[src/rtl/guess_game_controller.sv]
// Round sequencer for the number-guessing game: latches difficulty, captures the target, scores guesses.
// Optional best-score tracking is enabled by defining GUESS_GAME_BEST_SCORE_EN.
module guess_game_controller #(
  parameter int unsigned MAX_ATTEMPTS = 10,
  parameter int unsigned ATT_W        = 4
) (
  input  logic             clk,
  input  logic             reset,
  input  logic             start,
  input  logic [1:0]       difficulty_level,
  input  logic             guess_valid,
  input  logic [9:0]       guess,
  input  logic [9:0]       number_in,
  output logic [1:0]       gen_difficulty,
  output logic             busy,
  output logic             too_high,
  output logic             too_low,
  output logic             correct,
  output logic             out_of_range,
  output logic [ATT_W-1:0] attempts,
  output logic             win,
  output logic             lose,
`ifdef GUESS_GAME_BEST_SCORE_EN
  output logic [ATT_W-1:0] best_score,
`endif
  output logic [9:0]       target
);

  typedef enum logic [2:0] {IDLE, LOAD, PLAY, WIN, LOSE} state_t;

  state_t           state_q, state_d;
  logic [1:0]       diff_q, diff_d;
  logic [9:0]       target_q, target_d;
  logic [ATT_W-1:0] att_q, att_d, att_inc;
  logic             hi_q, hi_d, lo_q, lo_d, eq_q, eq_d, oor_q, oor_d;
  logic [9:0]       limit;

  always_ff @(posedge clk or posedge reset) begin
    if (reset) begin
      state_q  <= IDLE;
      diff_q   <= '0;
      target_q <= '0;
      att_q    <= '0;
      hi_q     <= 1'b0;
      lo_q     <= 1'b0;
      eq_q     <= 1'b0;
      oor_q    <= 1'b0;
    end else begin
      state_q  <= state_d;
      diff_q   <= diff_d;
      target_q <= target_d;
      att_q    <= att_d;
      hi_q     <= hi_d;
      lo_q     <= lo_d;
      eq_q     <= eq_d;
      oor_q    <= oor_d;
    end
  end

  always_comb begin
    state_d  = state_q;
    diff_d   = diff_q;
    target_d = target_q;
    att_d    = att_q;
    hi_d     = hi_q;
    lo_d     = lo_q;
    eq_d     = eq_q;
    oor_d    = oor_q;
    att_inc  = att_q + ATT_W'(1);
    case (diff_q)
      2'b01:   limit = 10'd9;
      2'b10:   limit = 10'd99;
      default: limit = 10'd999;
    endcase

    case (state_q)
      IDLE: begin
        if (start && difficulty_level != 2'b00) begin
          diff_d  = difficulty_level;
          state_d = LOAD;
        end
      end
      LOAD: begin
        target_d = number_in;
        att_d    = '0;
        hi_d     = 1'b0;
        lo_d     = 1'b0;
        eq_d     = 1'b0;
        oor_d    = 1'b0;
        state_d  = PLAY;
      end
      PLAY: begin
        // start is deliberately not examined here; only reset can abort a round
        if (guess_valid) begin
          if (guess > limit) begin
            oor_d = 1'b1;
            hi_d  = 1'b0;
            lo_d  = 1'b0;
            eq_d  = 1'b0;
          end else begin
            oor_d = 1'b0;
            hi_d  = guess > target_q;
            lo_d  = guess < target_q;
            eq_d  = guess == target_q;
            att_d = att_inc;
            if (guess == target_q)
              state_d = WIN;
            else if (att_inc == ATT_W'(MAX_ATTEMPTS))
              state_d = LOSE;
          end
        end
      end
      WIN, LOSE: begin
        if (start) begin
          if (difficulty_level != 2'b00) begin
            diff_d  = difficulty_level;
            state_d = LOAD;
          end else begin
            state_d = IDLE;
          end
        end
      end
      default: state_d = IDLE;
    endcase
  end

`ifdef GUESS_GAME_BEST_SCORE_EN
  logic [ATT_W-1:0] best_q, best_d;

  always_comb begin
    best_d = best_q;
    if (state_q == PLAY && state_d == WIN && (best_q == '0 || att_d < best_q))
      best_d = att_d;
  end

  always_ff @(posedge clk or posedge reset) begin
    if (reset) best_q <= '0;
    else       best_q <= best_d;
  end

  assign best_score = best_q;
`endif

  assign gen_difficulty = (state_q == IDLE) ? 2'b00 : diff_q;
  assign busy           = (state_q == LOAD) || (state_q == PLAY);
  assign win            = (state_q == WIN);
  assign lose           = (state_q == LOSE);
  assign target         = (state_q == WIN || state_q == LOSE) ? target_q : '0;
  assign too_high       = hi_q;
  assign too_low        = lo_q;
  assign correct        = eq_q;
  assign out_of_range   = oor_q;
  assign attempts       = att_q;

endmodule

[config.mk]
export PLATFORM = ihp-sg13g2
export DESIGN_NAME = guess_game_controller
export DESIGN_NICKNAME = d
export VERILOG_FILES = /design/src/rtl/guess_game_controller.sv
export SDC_FILE = /design/constraint.sdc
export NUM_CORES = 1
export LEC_CHECK = 0
export ABC_AREA = 1
export CORE_MARGIN = 25
export CORE_UTILIZATION = 62
export CTS_CLUSTER_SIZE = 5
export DETAILED_ROUTE_END_ITERATION = 16
export DONT_BUFFER_PORTS = 1
export PLACE_DENSITY = 0.79
export SYNTH_ARGS = -nofsm -noshare
export SYNTH_HDL_FRONTEND = slang
export SYNTH_SLANG_ARGS = --single-unit
[constraint.sdc]
create_clock -name clk -period 1.4 [get_ports clk]
set_input_delay 0.14 -clock clk [delete_from_list [all_inputs] [get_ports clk]]
set_output_delay 0.14 -clock clk [all_outputs]
set_load 0.03 [all_outputs]
==> flow_summary.json, run 1 <==
{
  "clock-sinks": 23,
  "initial_utilization_pct": 64.5,
  "first_pass_iters": 4,
  "synth-seq-cells": 23,
  "routed-via-count": 1434,
  "ys_seq_area_share_pct": 41.6,
  "max_freq_mhz": 783,
  "cp.required_ns": 1.26,
  "dpl_worst_slack_ns": 0.159,
  "wl_metal4_um": 137,
  "reg2reg_slack_ns": 0.18,
  "clk_pin_slew_ns": 0.08,
  "final_cell_count_no_fill": 246,
  "synth_ff_type": "dfrbpq_1",
  "core_um2": 4190,
  "numCtsBuffers": 5,
  "portBuffers": 0,
  "cts_buffer_depth": 2,
  "hold_viol_final": 0,
  "grt_pass1_vias": 1360,
  "critPathTopFamily": "buffers and inverters",
  "total_power_mw": 2.92,
  "synth_area_per_cell_um2": 12.0,
  "root_buffer": "buf_2",
  "via_per_inst": 5.83,
  "timing.rr.start": "state_q[1]$_DFFE_PP0P_",
  "nNetsFinal": 273,
  "clock_skew_ns": 0.0197,
  "h-tree-depth": 2,
  "avgRoutedWirePerCell_um": 23.2,
  "cp-start-kind": "flip-flop",
  "synth_cell_types": 20,
  "dp_hpwl_um": 4880,
  "worstReg2RegEnd": "too_high$_DFFE_PP0P_",
  "power.density_nw_per_um2": 1010,
  "hold_path_depth": 2,
  "grt_max_degree": 9,
  "fin_crit_sh_pct": 91.2,
  "antenna_found_initial": 0,
  "drv_fanout": 0,
  "setup_ws_ns": 0.123,
  "fin_crit_ns": 1.28,
  "row_count": 17,
  "hold_end": "target_q[9]$_DFFE_PP0P_",
  "dpl.cell_count": 240,
  "insertion_delay_ns": 0.21,
  "leakagePower_nw": 91.7,
  "status": "finished clean",
  "area_growth_pct": 6.77,
  "die_area_um2": 13500,
  "path_max_fanout": 8,
  "hp-start": "number_in[9]",
  "cp-end-kind": "primary output",
  "hold_class": "input pin to flip-flop",
  "syn_area_um2": 2710,
  "track_usage_pct": 5.67,
  "drive_above_1_share_pct": 9.76,
  "crit_type": "flip-flop to primary output",
  "maxCapViolCount": 0,
  "fp.dieW_um": 116,
  "drt_iter0_drc": 115,
  "tightest_slew_ns": 0.311,
  "slowest_stage": "dfrbpq_2",
  "peakVddDrop_mv": 12.3,
  "rr_worst_depth": 7,
  "totalWireLength_um": 5710,
  "path_cells": "inv_1, nor2_1, nand2_2, nand2_1, inv_1, buf_4, nor2_1, buf_2",
  "io_pins": 49,
  "fill_cells": 227,
  "crit_buf_inv": 4,
  "grt_pass1_wl_um": 8630,
  "yosysWarnings": 1,
  "slew_headroom_pct": 87.6,
  "antenna_left": 0,
  "finalSetupViolCount": 0,
  "remaining_drc_errors": 0,
  "final-max-slew-violation-count": 0,
  "antenna_cells": 0,
  "critPathMaxStageDelay_ns": 0.23,
  "place.gp.congestion": 0.502,
  "globalRouteOverflowTotal": 0,
  "crit_arrival_ns": 1.14,
  "syn-num-nets": 252,
  "route.layer.metal2.wl_um": 2980,
  "cts_setup_buffers": 0,
  "taps": 0,
  "die_h_um": 116,
  "wl_metal3_um": 2590,
  "cts_tree": "built",
  "netlist_instances": 226
}
kinds of logic after synthesis:
group	after synthesis	share of synthesized area (%)
flops	23	41.6
compound gates	35	11.9
simple gates	124	36.1
xor+xnor	3	1.61
buf+inv	41	8.71
where the power goes:
part	internal, mW	switching, mW
Sequential	1.26	0.191
Clock	0.0738	0.138
Combinational	0.399	0.850
sequential cells by signal, summed over array words and instances, names as in the netlist:
register / cells
attempts: 4
correct: 1
diff_q: 2
out_of_range: 1
state_q: 3
target_q: 10
too_high: 1
too_low: 1
synth_stat cells, types with 2 or more instances:
cell / number / share of area [%]
inv_1: 36 / 7.2
nor3_1: 4 / 1.3
nor2_1: 53 / 14
inv_2: 2 / 0.54
nand2b_1: 5 / 1.7
nor2b_1: 4 / 1.3
nand2_2: 2 / 0.80
o21ai_1: 19 / 6.4
nand3_1: 11 / 3.7
nand2_1: 40 / 11
xnor2_1: 3 / 1.6
buf_1: 2 / 0.54
dfrbpq_1: 23 / 42
a21oi_1: 15 / 5.0
nor3_2: 2 / 1.2
worst max path at each step:
stage	start	slack [ns]	endpoint	depth (start not counted)
2_1_floorplan	state_q[1]$_DFFE_PP0P_	0.36	attempts[3]$_DFFE_PP0P_	6
3_3_place_gp	state_q[0]$_DFFE_PP0P_	0.28	target[9]	7
3_5_place_dp	state_q[0]$_DFFE_PP0P_	0.16	target[9]	7
4_1_cts	state_q[0]$_DFFE_PP0P_	-0.03	target[9]	7
5_1_grt	state_q[0]$_DFFE_PP0P_	-0.02	target[6]	8
6_report	state_q[0]$_DFFE_PP0P_	0.12	target[6]	8
cell usage in the layout, fill, tap and decap left out, types with 5 or more instances in the layout:
cell type  synthesis  routed
a21oi_1           15      15
buf_1              2       9
buf_2              0      11
dfrbpq_1          23      22
inv_1             36      37
nand2_1           40      39
nand2b_1           5       5
nand3_1           11      11
nor2_1            53      51
o21ai_1           19      19
layer usage:
metal / GRT usage (%) / share of wire, % / up-vias
Metal1: - / - / 764
Metal2: 13.8 / 52 / 634
Metal3: 9.36 / 45 / 36
Metal4: 0 / 2.4 / 0
Metal5: 0 / 0 / -
repair_timing:
action	in CTS	in global routing
resized for setup	2	10
endpoints found under the setup margin	8	8
hold buffers	0	0
through the flow:
| step | hold slack (ns) | cell area [um^2] | setup TNS, ns | util (%) |
|---|---|---|---|---|
| after floorplan | 0.254 | 2710 | 0 | - |
| after global placement | 0.255 | 2810 | 0 | 67.0 |
| after detailed placement | 0.259 | 2810 | 0 | 67.0 |
| after CTS | 0.0264 | 2860 | -0.0550 | 68.3 |
| after global routing | 0.0129 | 2890 | -0.0594 | 68.9 |
| final | 0.0363 | 2890 | 0 | 68.9 |
area by class of cell:
cell class              instances  area (um^2)  share of cell area (%)
flip-flops and latches         23         1130                    39.0
clock inverters                 1         5.44                   0.188
multi-input cells             162         1360                    46.9
clock buffers                   5         45.4                    1.57
inverters                      39          221                    7.66
repair buffers                 16          134                    4.65
No activity file was read; power rests on OpenSTA's default activity.
==> run 2: changes to the inputs <==
--- a/config.mk
+++ b/config.mk
@@ -5,7 +5,6 @@
 export SDC_FILE = /design/constraint.sdc
 export NUM_CORES = 1
 export LEC_CHECK = 0
-export ABC_AREA = 1
 export CORE_MARGIN = 25
 export CORE_UTILIZATION = 62
 export CTS_CLUSTER_SIZE = 5
==> flow_summary.json, run 2 <==
{
  "avgRoutedWirePerCell_um": 28.8,
  "synth_common_cells": "23 x dfrbpq_1, 17 x nand2_1, 16 x and2_1, 16 x nand2b_1, 14 x o21ai_1",
  "cts_tree": "built",
  "clock_skew_ns": 0.0142,
  "dp_hpwl_um": 5070,
  "netlist.area_leader.share_pct": 40.1,
  "crit_arrival_ns": 1.39,
  "io_pins": 49,
  "peakVddDrop_mv": 12.3,
  "yosysTopAreaCell": "dfrbpq_1",
  "critPathTopFamily": "simple AND/OR/NAND/NOR gates",
  "core_um2": 4290,
  "path_cells": "nand2b_1, nand4_1, nor4_2, nand4_1, and3_1, a221oi_1",
  "initial_utilization_pct": 65.6,
  "yosysWarnings": 1,
  "final-max-slew-violation-count": 0,
  "portBuffers": 0,
  "totalWireLength_um": 5950,
  "dpl_worst_slack_ns": 0.110,
  "remaining_drc_errors": 0,
  "synth-seq-cells": 23,
  "root_buffer": "buf_2",
  "rr_worst_depth": 6,
  "crit_buf_inv": 0,
  "leakagePower_nw": 98.0,
  "dpl_cell_area_um2": 2850,
  "slowest_stage": "dfrbpq_1",
  "fp.dieW_um": 117,
  "hold_path_depth": 2,
  "drt_iter0_drc": 97,
  "grt_pass1_wl_um": 9280,
  "critPathMaxStageDelay_ns": 0.23,
  "hold_class": "input pin to flip-flop",
  "cp-end-kind": "flip-flop",
  "hold_end": "target_q[2]$_DFFE_PP0P_",
  "netlist_instances": 190,
  "row_count": 17,
  "hold_viol_final": 0,
  "reg2reg_slack_ns": 0.08,
  "taps": 0,
  "timing.rr.start": "target_q[5]$_DFFE_PP0P_",
  "crit_type": "flip-flop to flip-flop",
  "slew_headroom_pct": 87.0,
  "ys_seq_area_share_pct": 40.1,
  "maxCapViolCount": 0,
  "wl_metal4_um": 221,
  "worstReg2RegEnd": "state_q[1]$_DFFE_PP0P_",
  "synth_most_common_cell": "dfrbpq_1",
  "synth_ff_type": "dfrbpq_1",
  "grt_pass1_vias": 1387,
  "power.density_nw_per_um2": 1020,
  "via_per_inst": 6.79,
  "cp-start-kind": "flip-flop",
  "synthSimpleGateAreaFrac_pct": 30.5,
  "track_usage_pct": 6.04,
  "routed-via-count": 1405,
  "path_max_fanout": 5,
  "synth.area.mux_share_pct": 7.81,
  "synth_xor_area_share_pct": 3.10,
  "drive_above_1_share_pct": 4.83,
  "clock-sinks": 23,
  "layout_common_cells": "23 x dfrbpq_1, 16 x nand2_1, 16 x and2_1, 16 x nand2b_1, 15 x buf_1",
  "synth_cell_types": 27,
  "setup_ws_ns": 0.0814,
  "synth_comb_area_leader": "simple AND/OR/NAND/NOR gates",
  "max_freq_mhz": 758,
  "die_h_um": 117,
  "place.gp.congestion": 0.524,
  "synth_area_per_cell_um2": 14.8,
  "fill_cells": 214,
  "antenna_cells": 0,
  "cts_buffer_depth": 2,
  "globalRouteOverflowTotal": 0,
  "syn-num-nets": 216,
  "fin_crit_sh_pct": 94.2,
  "hp-start": "number_in[2]",
  "clk_pin_slew_ns": 0.07,
  "die_area_um2": 13800,
  "status": "finished clean",
  "first_pass_iters": 4,
  "tightest_slew_ns": 0.326,
  "stdcell_area_um2": 2940,
  "fin_crit_ns": 1.32,
  "crit_top_cell": "nand4_1",
  "h-tree-depth": 2,
  "syn_area_um2": 2810,
  "largest_reg_flops": 10,
  "final_common_cell": "dfrbpq_1",
  "synth_compound_area_share_pct": 14.1,
  "numCtsBuffers": 5,
  "antenna_found_initial": 0,
  "grt_max_degree": 9,
  "drv_fanout": 0,
  "finalSetupViolCount": 0,
  "area_growth_pct": 4.71,
  "largest-register": "target_q",
  "route.layer.metal2.wl_um": 3060,
  "nNetsFinal": 234,
  "wl_metal3_um": 2670,
  "insertion_delay_ns": 0.20,
  "synth_area_leaders": "dfrbpq_1 40%, mux2_1 7.1%, and2_1 5.2%",
  "cp.required_ns": 1.47,
  "antenna_left": 0
}
run 2: cell count changes in the layout (fill, tap and decap cells not counted), moves of 5 or more:
cell	delta
nor2_1	-44
inv_1	-23
nand2_1	-23
and2_1	+15
mux2_1	+11
nand2b_1	+11
a21o_1	+7
buf_1	+6
buf_2	-6
a21oi_1	-5
o21ai_1	-5
run 2: stage by stage:
step	instances	hold WS [ns]	TNS (ns)	power, mW	utilization, %
after CTS	204	0.000624	0	2.99	67.8
after global routing	207	0.0179	-0.000195	3.19	68.6
final	207	0.0421	0	2.99	68.6
after detailed placement	198	0.227	0	2.79	66.6
after global placement	198	0.232	0	2.73	66.6
after floorplan	190	0.220	0	2.53	-
run 2: metal layers:
layer   share of wire (%)  track usage (%)  vias up
Metal1                  -                -      709
Metal2                 51             15.5      653
Metal3                 45             9.34       43
Metal4                3.7                0        0
Metal5                  0                0        -
run 2: logic make-up (layout without fill, tap and decap cells):
group,after synthesis,count (layout)
simple gates,93,93
compound gates,38,38
mux,12,12
buf+inv,18,35
xor+xnor,6,6
flops,23,23
run 2: worst max path at each step:
stage                                        from                     end  slack, ns  depth (start not counted)
after floorplan           target_q[4]$_DFFE_PP0P_  state_q[1]$_DFFE_PP0P_       0.28                          6
after global placement    target_q[4]$_DFFE_PP0P_  state_q[1]$_DFFE_PP0P_       0.13                          6
after detailed placement  target_q[4]$_DFFE_PP0P_  state_q[1]$_DFFE_PP0P_       0.11                          6
after CTS                  state_q[1]$_DFFE_PP0P_               target[7]       0.03                          4
after global routing      target_q[5]$_DFFE_PP0P_  state_q[1]$_DFFE_PP0P_    -0.0002                          6
final                     target_q[5]$_DFFE_PP0P_  state_q[1]$_DFFE_PP0P_       0.08                          6
run 2: layout make-up:
cell class / instances / area, um^2 / area share (%)
multi-input combinational: 149 / 1570 / 53.3
sequential: 23 / 1130 / 38.3
timing repair buffer: 16 / 125 / 4.25
inverter: 13 / 70.8 / 2.40
clock buffer: 5 / 45.4 / 1.54
clock inverter: 1 / 5.44 / 0.185
run 2: where the power goes:
group	total, mW	switching, mW	internal (mW)
logic	1.24	0.717	0.525
registers	1.54	0.257	1.29
clock network	0.203	0.129	0.0736
run 2: worst register-to-register path: cells and delay by family (launching register included):
family | cells | stage delay, ns
compound gates | 1 | 0.13
flops | 1 | 0.23
simple gates | 5 | 0.83
run 2: what timing repair did:
| item | 4_1_cts | 5_1_grt |
|---|---|---|
| setup buffers | 0 | 2 |
| hold endpoints to repair | 0 | 1 |
| gates resized for setup | 0 | 2 |
| hold buffers | 0 | 1 |
| setup endpoints to repair | 0 | 10 |
==> run 3: changes to the inputs <==
--- a/config.mk
+++ b/config.mk
@@ -5,12 +5,14 @@
 export SDC_FILE = /design/constraint.sdc
 export NUM_CORES = 1
 export LEC_CHECK = 0
+export CELL_PAD_IN_SITES_DETAIL_PLACEMENT = 0
+export CELL_PAD_IN_SITES_GLOBAL_PLACEMENT = 1
 export CORE_MARGIN = 25
-export CORE_UTILIZATION = 62
+export CORE_UTILIZATION = 48
 export CTS_CLUSTER_SIZE = 5
 export DETAILED_ROUTE_END_ITERATION = 16
 export DONT_BUFFER_PORTS = 1
-export PLACE_DENSITY = 0.79
+export PLACE_DENSITY = 0.8
 export SYNTH_ARGS = -nofsm -noshare
 export SYNTH_HDL_FRONTEND = slang
 export SYNTH_SLANG_ARGS = --single-unit
==> flow_summary.json, run 3 (synthesis gave the netlist of run 2 again) <==
{
  "status": "finished clean",
  "clk_pin_slew_ns": 0.04,
  "worstReg2RegEnd": "state_q[0]$_DFFE_PP0P_",
  "remaining_drc_errors": 0,
  "switching_power_mw": 1.11,
  "dpl.cell_count": 198,
  "switching_share_pct": 36.2,
  "taps": 0,
  "portBuffers": 0,
  "grt_pass1_vias": 1401,
  "initial_utilization_pct": 51.6,
  "reg2reg_slack_ns": 0.10,
  "core_um2": 5450,
  "cp.required_ns": 1.45,
  "slew_headroom_pct": 87.6,
  "final_common_cell": "dfrbpq_1",
  "hold_path_depth": 1,
  "timing.rr.start": "target_q[5]$_DFFE_PP0P_",
  "maxCapViolCount": 0,
  "drt_iter0_drc": 60,
  "final_cell_count_no_fill": 207,
  "largest-register": "target_q",
  "drv_fanout": 0,
  "seq_power_share_pct": 50.0,
  "hp-start": "start",
  "antenna_left": 0,
  "multi_input_area_um2": 1570,
  "area_growth_pct": 5.68,
  "numCtsBuffers": 5,
  "fin_crit_sh_pct": 92.8,
  "clock-sinks": 23,
  "hold_slack_ns": 0.0260,
  "insertion_delay_ns": 0.19,
  "antenna_found_initial": 0,
  "first_pass_iters": 4,
  "globalRouteOverflowTotal": 0,
  "cp-start-kind": "flip-flop",
  "grt_max_degree": 9,
  "cp-end-kind": "flip-flop",
  "die_h_um": 127,
  "comb_power_share_pct": 41.2,
  "io_pins": 49,
  "cts_tree": "built",
  "grt_pass1_wl_um": 9140,
  "largest_reg_flops": 10,
  "drive_above_1_share_pct": 6.76,
  "register_area_um2": 1130,
  "tightest_slew_ns": 0.310,
  "nNetsFinal": 234,
  "hold_class": "input pin to flip-flop",
  "fin_crit_ns": 1.30,
  "place.gp.congestion": 0.536,
  "routed-via-count": 1327,
  "totalWireLength_um": 6010,
  "layout_common_cells": "22 x dfrbpq_1, 16 x nand2b_1, 15 x nand2_1, 15 x and2_1, 15 x buf_1",
  "internal-power_mw": 1.97,
  "total_power_mw": 3.08,
  "row_count": 19,
  "cts_buffer_depth": 2,
  "rr_worst_depth": 6,
  "fin_tns_setup_ns": 0,
  "hold_end": "state_q[1]$_DFFE_PP0P_",
  "path_max_fanout": 5,
  "hold_buffers": 0,
  "fin_util_pct": 54.5,
  "power.density_nw_per_um2": 1040,
  "crit_arrival_ns": 1.35,
  "hold_viol_final": 0,
  "dp_hpwl_um": 5040,
  "max_freq_mhz": 770,
  "fill_cells": 316,
  "clock_skew_ns": 0.00671,
  "track_usage_pct": 5.21,
  "finalSetupViolCount": 0,
  "die_area_um2": 16000,
  "peakVddDrop_mv": 7.11,
  "fp.dieW_um": 127,
  "via_per_inst": 6.41,
  "crit_type": "flip-flop to flip-flop",
  "final-max-slew-violation-count": 0,
  "root_buffer": "buf_4",
  "h-tree-depth": 2,
  "p_clk_share_pct": 8.8,
  "leakagePower_nw": 167,
  "antenna_cells": 0,
  "avgRoutedWirePerCell_um": 29.0
}
[run 3: final cells by class]
class                      count  share of cell area (%)
clock inverter                 1                   0.183
timing repair buffer          16                    3.97
sequential                    23                    38.0
inverter                      13                    2.38
multi-input combinational    149                    53.0
clock buffer                   5                    2.44
[run 3: worst max path at each step]
stage | start | slack (ns) | cells past startpoint | to
after floorplan | target_q[4]$_DFFE_PP0P_ | 0.28 | 6 | state_q[1]$_DFFE_PP0P_
after global routing | target_q[4]$_DFFE_PP0P_ | -0.01 | 6 | state_q[0]$_DFFE_PP0P_
final | target_q[5]$_DFFE_PP0P_ | 0.10 | 6 | state_q[0]$_DFFE_PP0P_
after detailed placement | target_q[4]$_DFFE_PP0P_ | 0.10 | 6 | state_q[0]$_DFFE_PP0P_
after global placement | target_q[4]$_DFFE_PP0P_ | 0.18 | 6 | state_q[1]$_DFFE_PP0P_
after CTS | state_q[0]$_DFFE_PP0P_ | 0.002 | 5 | target[1]
[run 3: stage by stage]
stage / area (um^2) / setup WS [ns]
3_5_place_dp: 2860 / 0.104
3_3_place_gp: 2860 / 0.180
5_1_grt: 2970 / -0.0137
4_1_cts: 2940 / 0.00198
2_1_floorplan: 2810 / 0.278
6_report: 2970 / 0.101
[run 3: power groups by stage]
stage | clock [mW] | combinational (mW) | sequential, mW
final | 0.272 | 1.27 | 1.54
after global routing | 0.312 | 1.41 | 1.58
after CTS | 0.282 | 1.27 | 1.54
after detailed placement | 0 | 1.26 | 1.55
after global placement | 0 | 1.24 | 1.53
after floorplan | 0 | 1.01 | 1.51
[run 3: what timing repair did]
item | in CTS | in global routing
pin swaps | 0 | 3
gates resized for setup | 1 | 4
setup buffers | 0 | 3
setup endpoints to repair | 1 | 13
[run 3: critical path, cell delays in order (launching register included)]
cell and delay (ns):
dfrbpq_2 0.21, nand2b_1 0.09, nand4_1 0.18, nor4_2 0.21, and4_1 0.24, o21ai_1 0.09
a221oi_1 0.15
[run 3: layer usage]
layer | up-vias | track usage (%) | routed length (um)
Metal5 | - | 0 | 0
Metal4 | 0 | 0 | 94
Metal3 | 12 | 9.13 | 2970
Metal2 | 604 | 12.0 | 2950
Metal1 | 711 | - | -
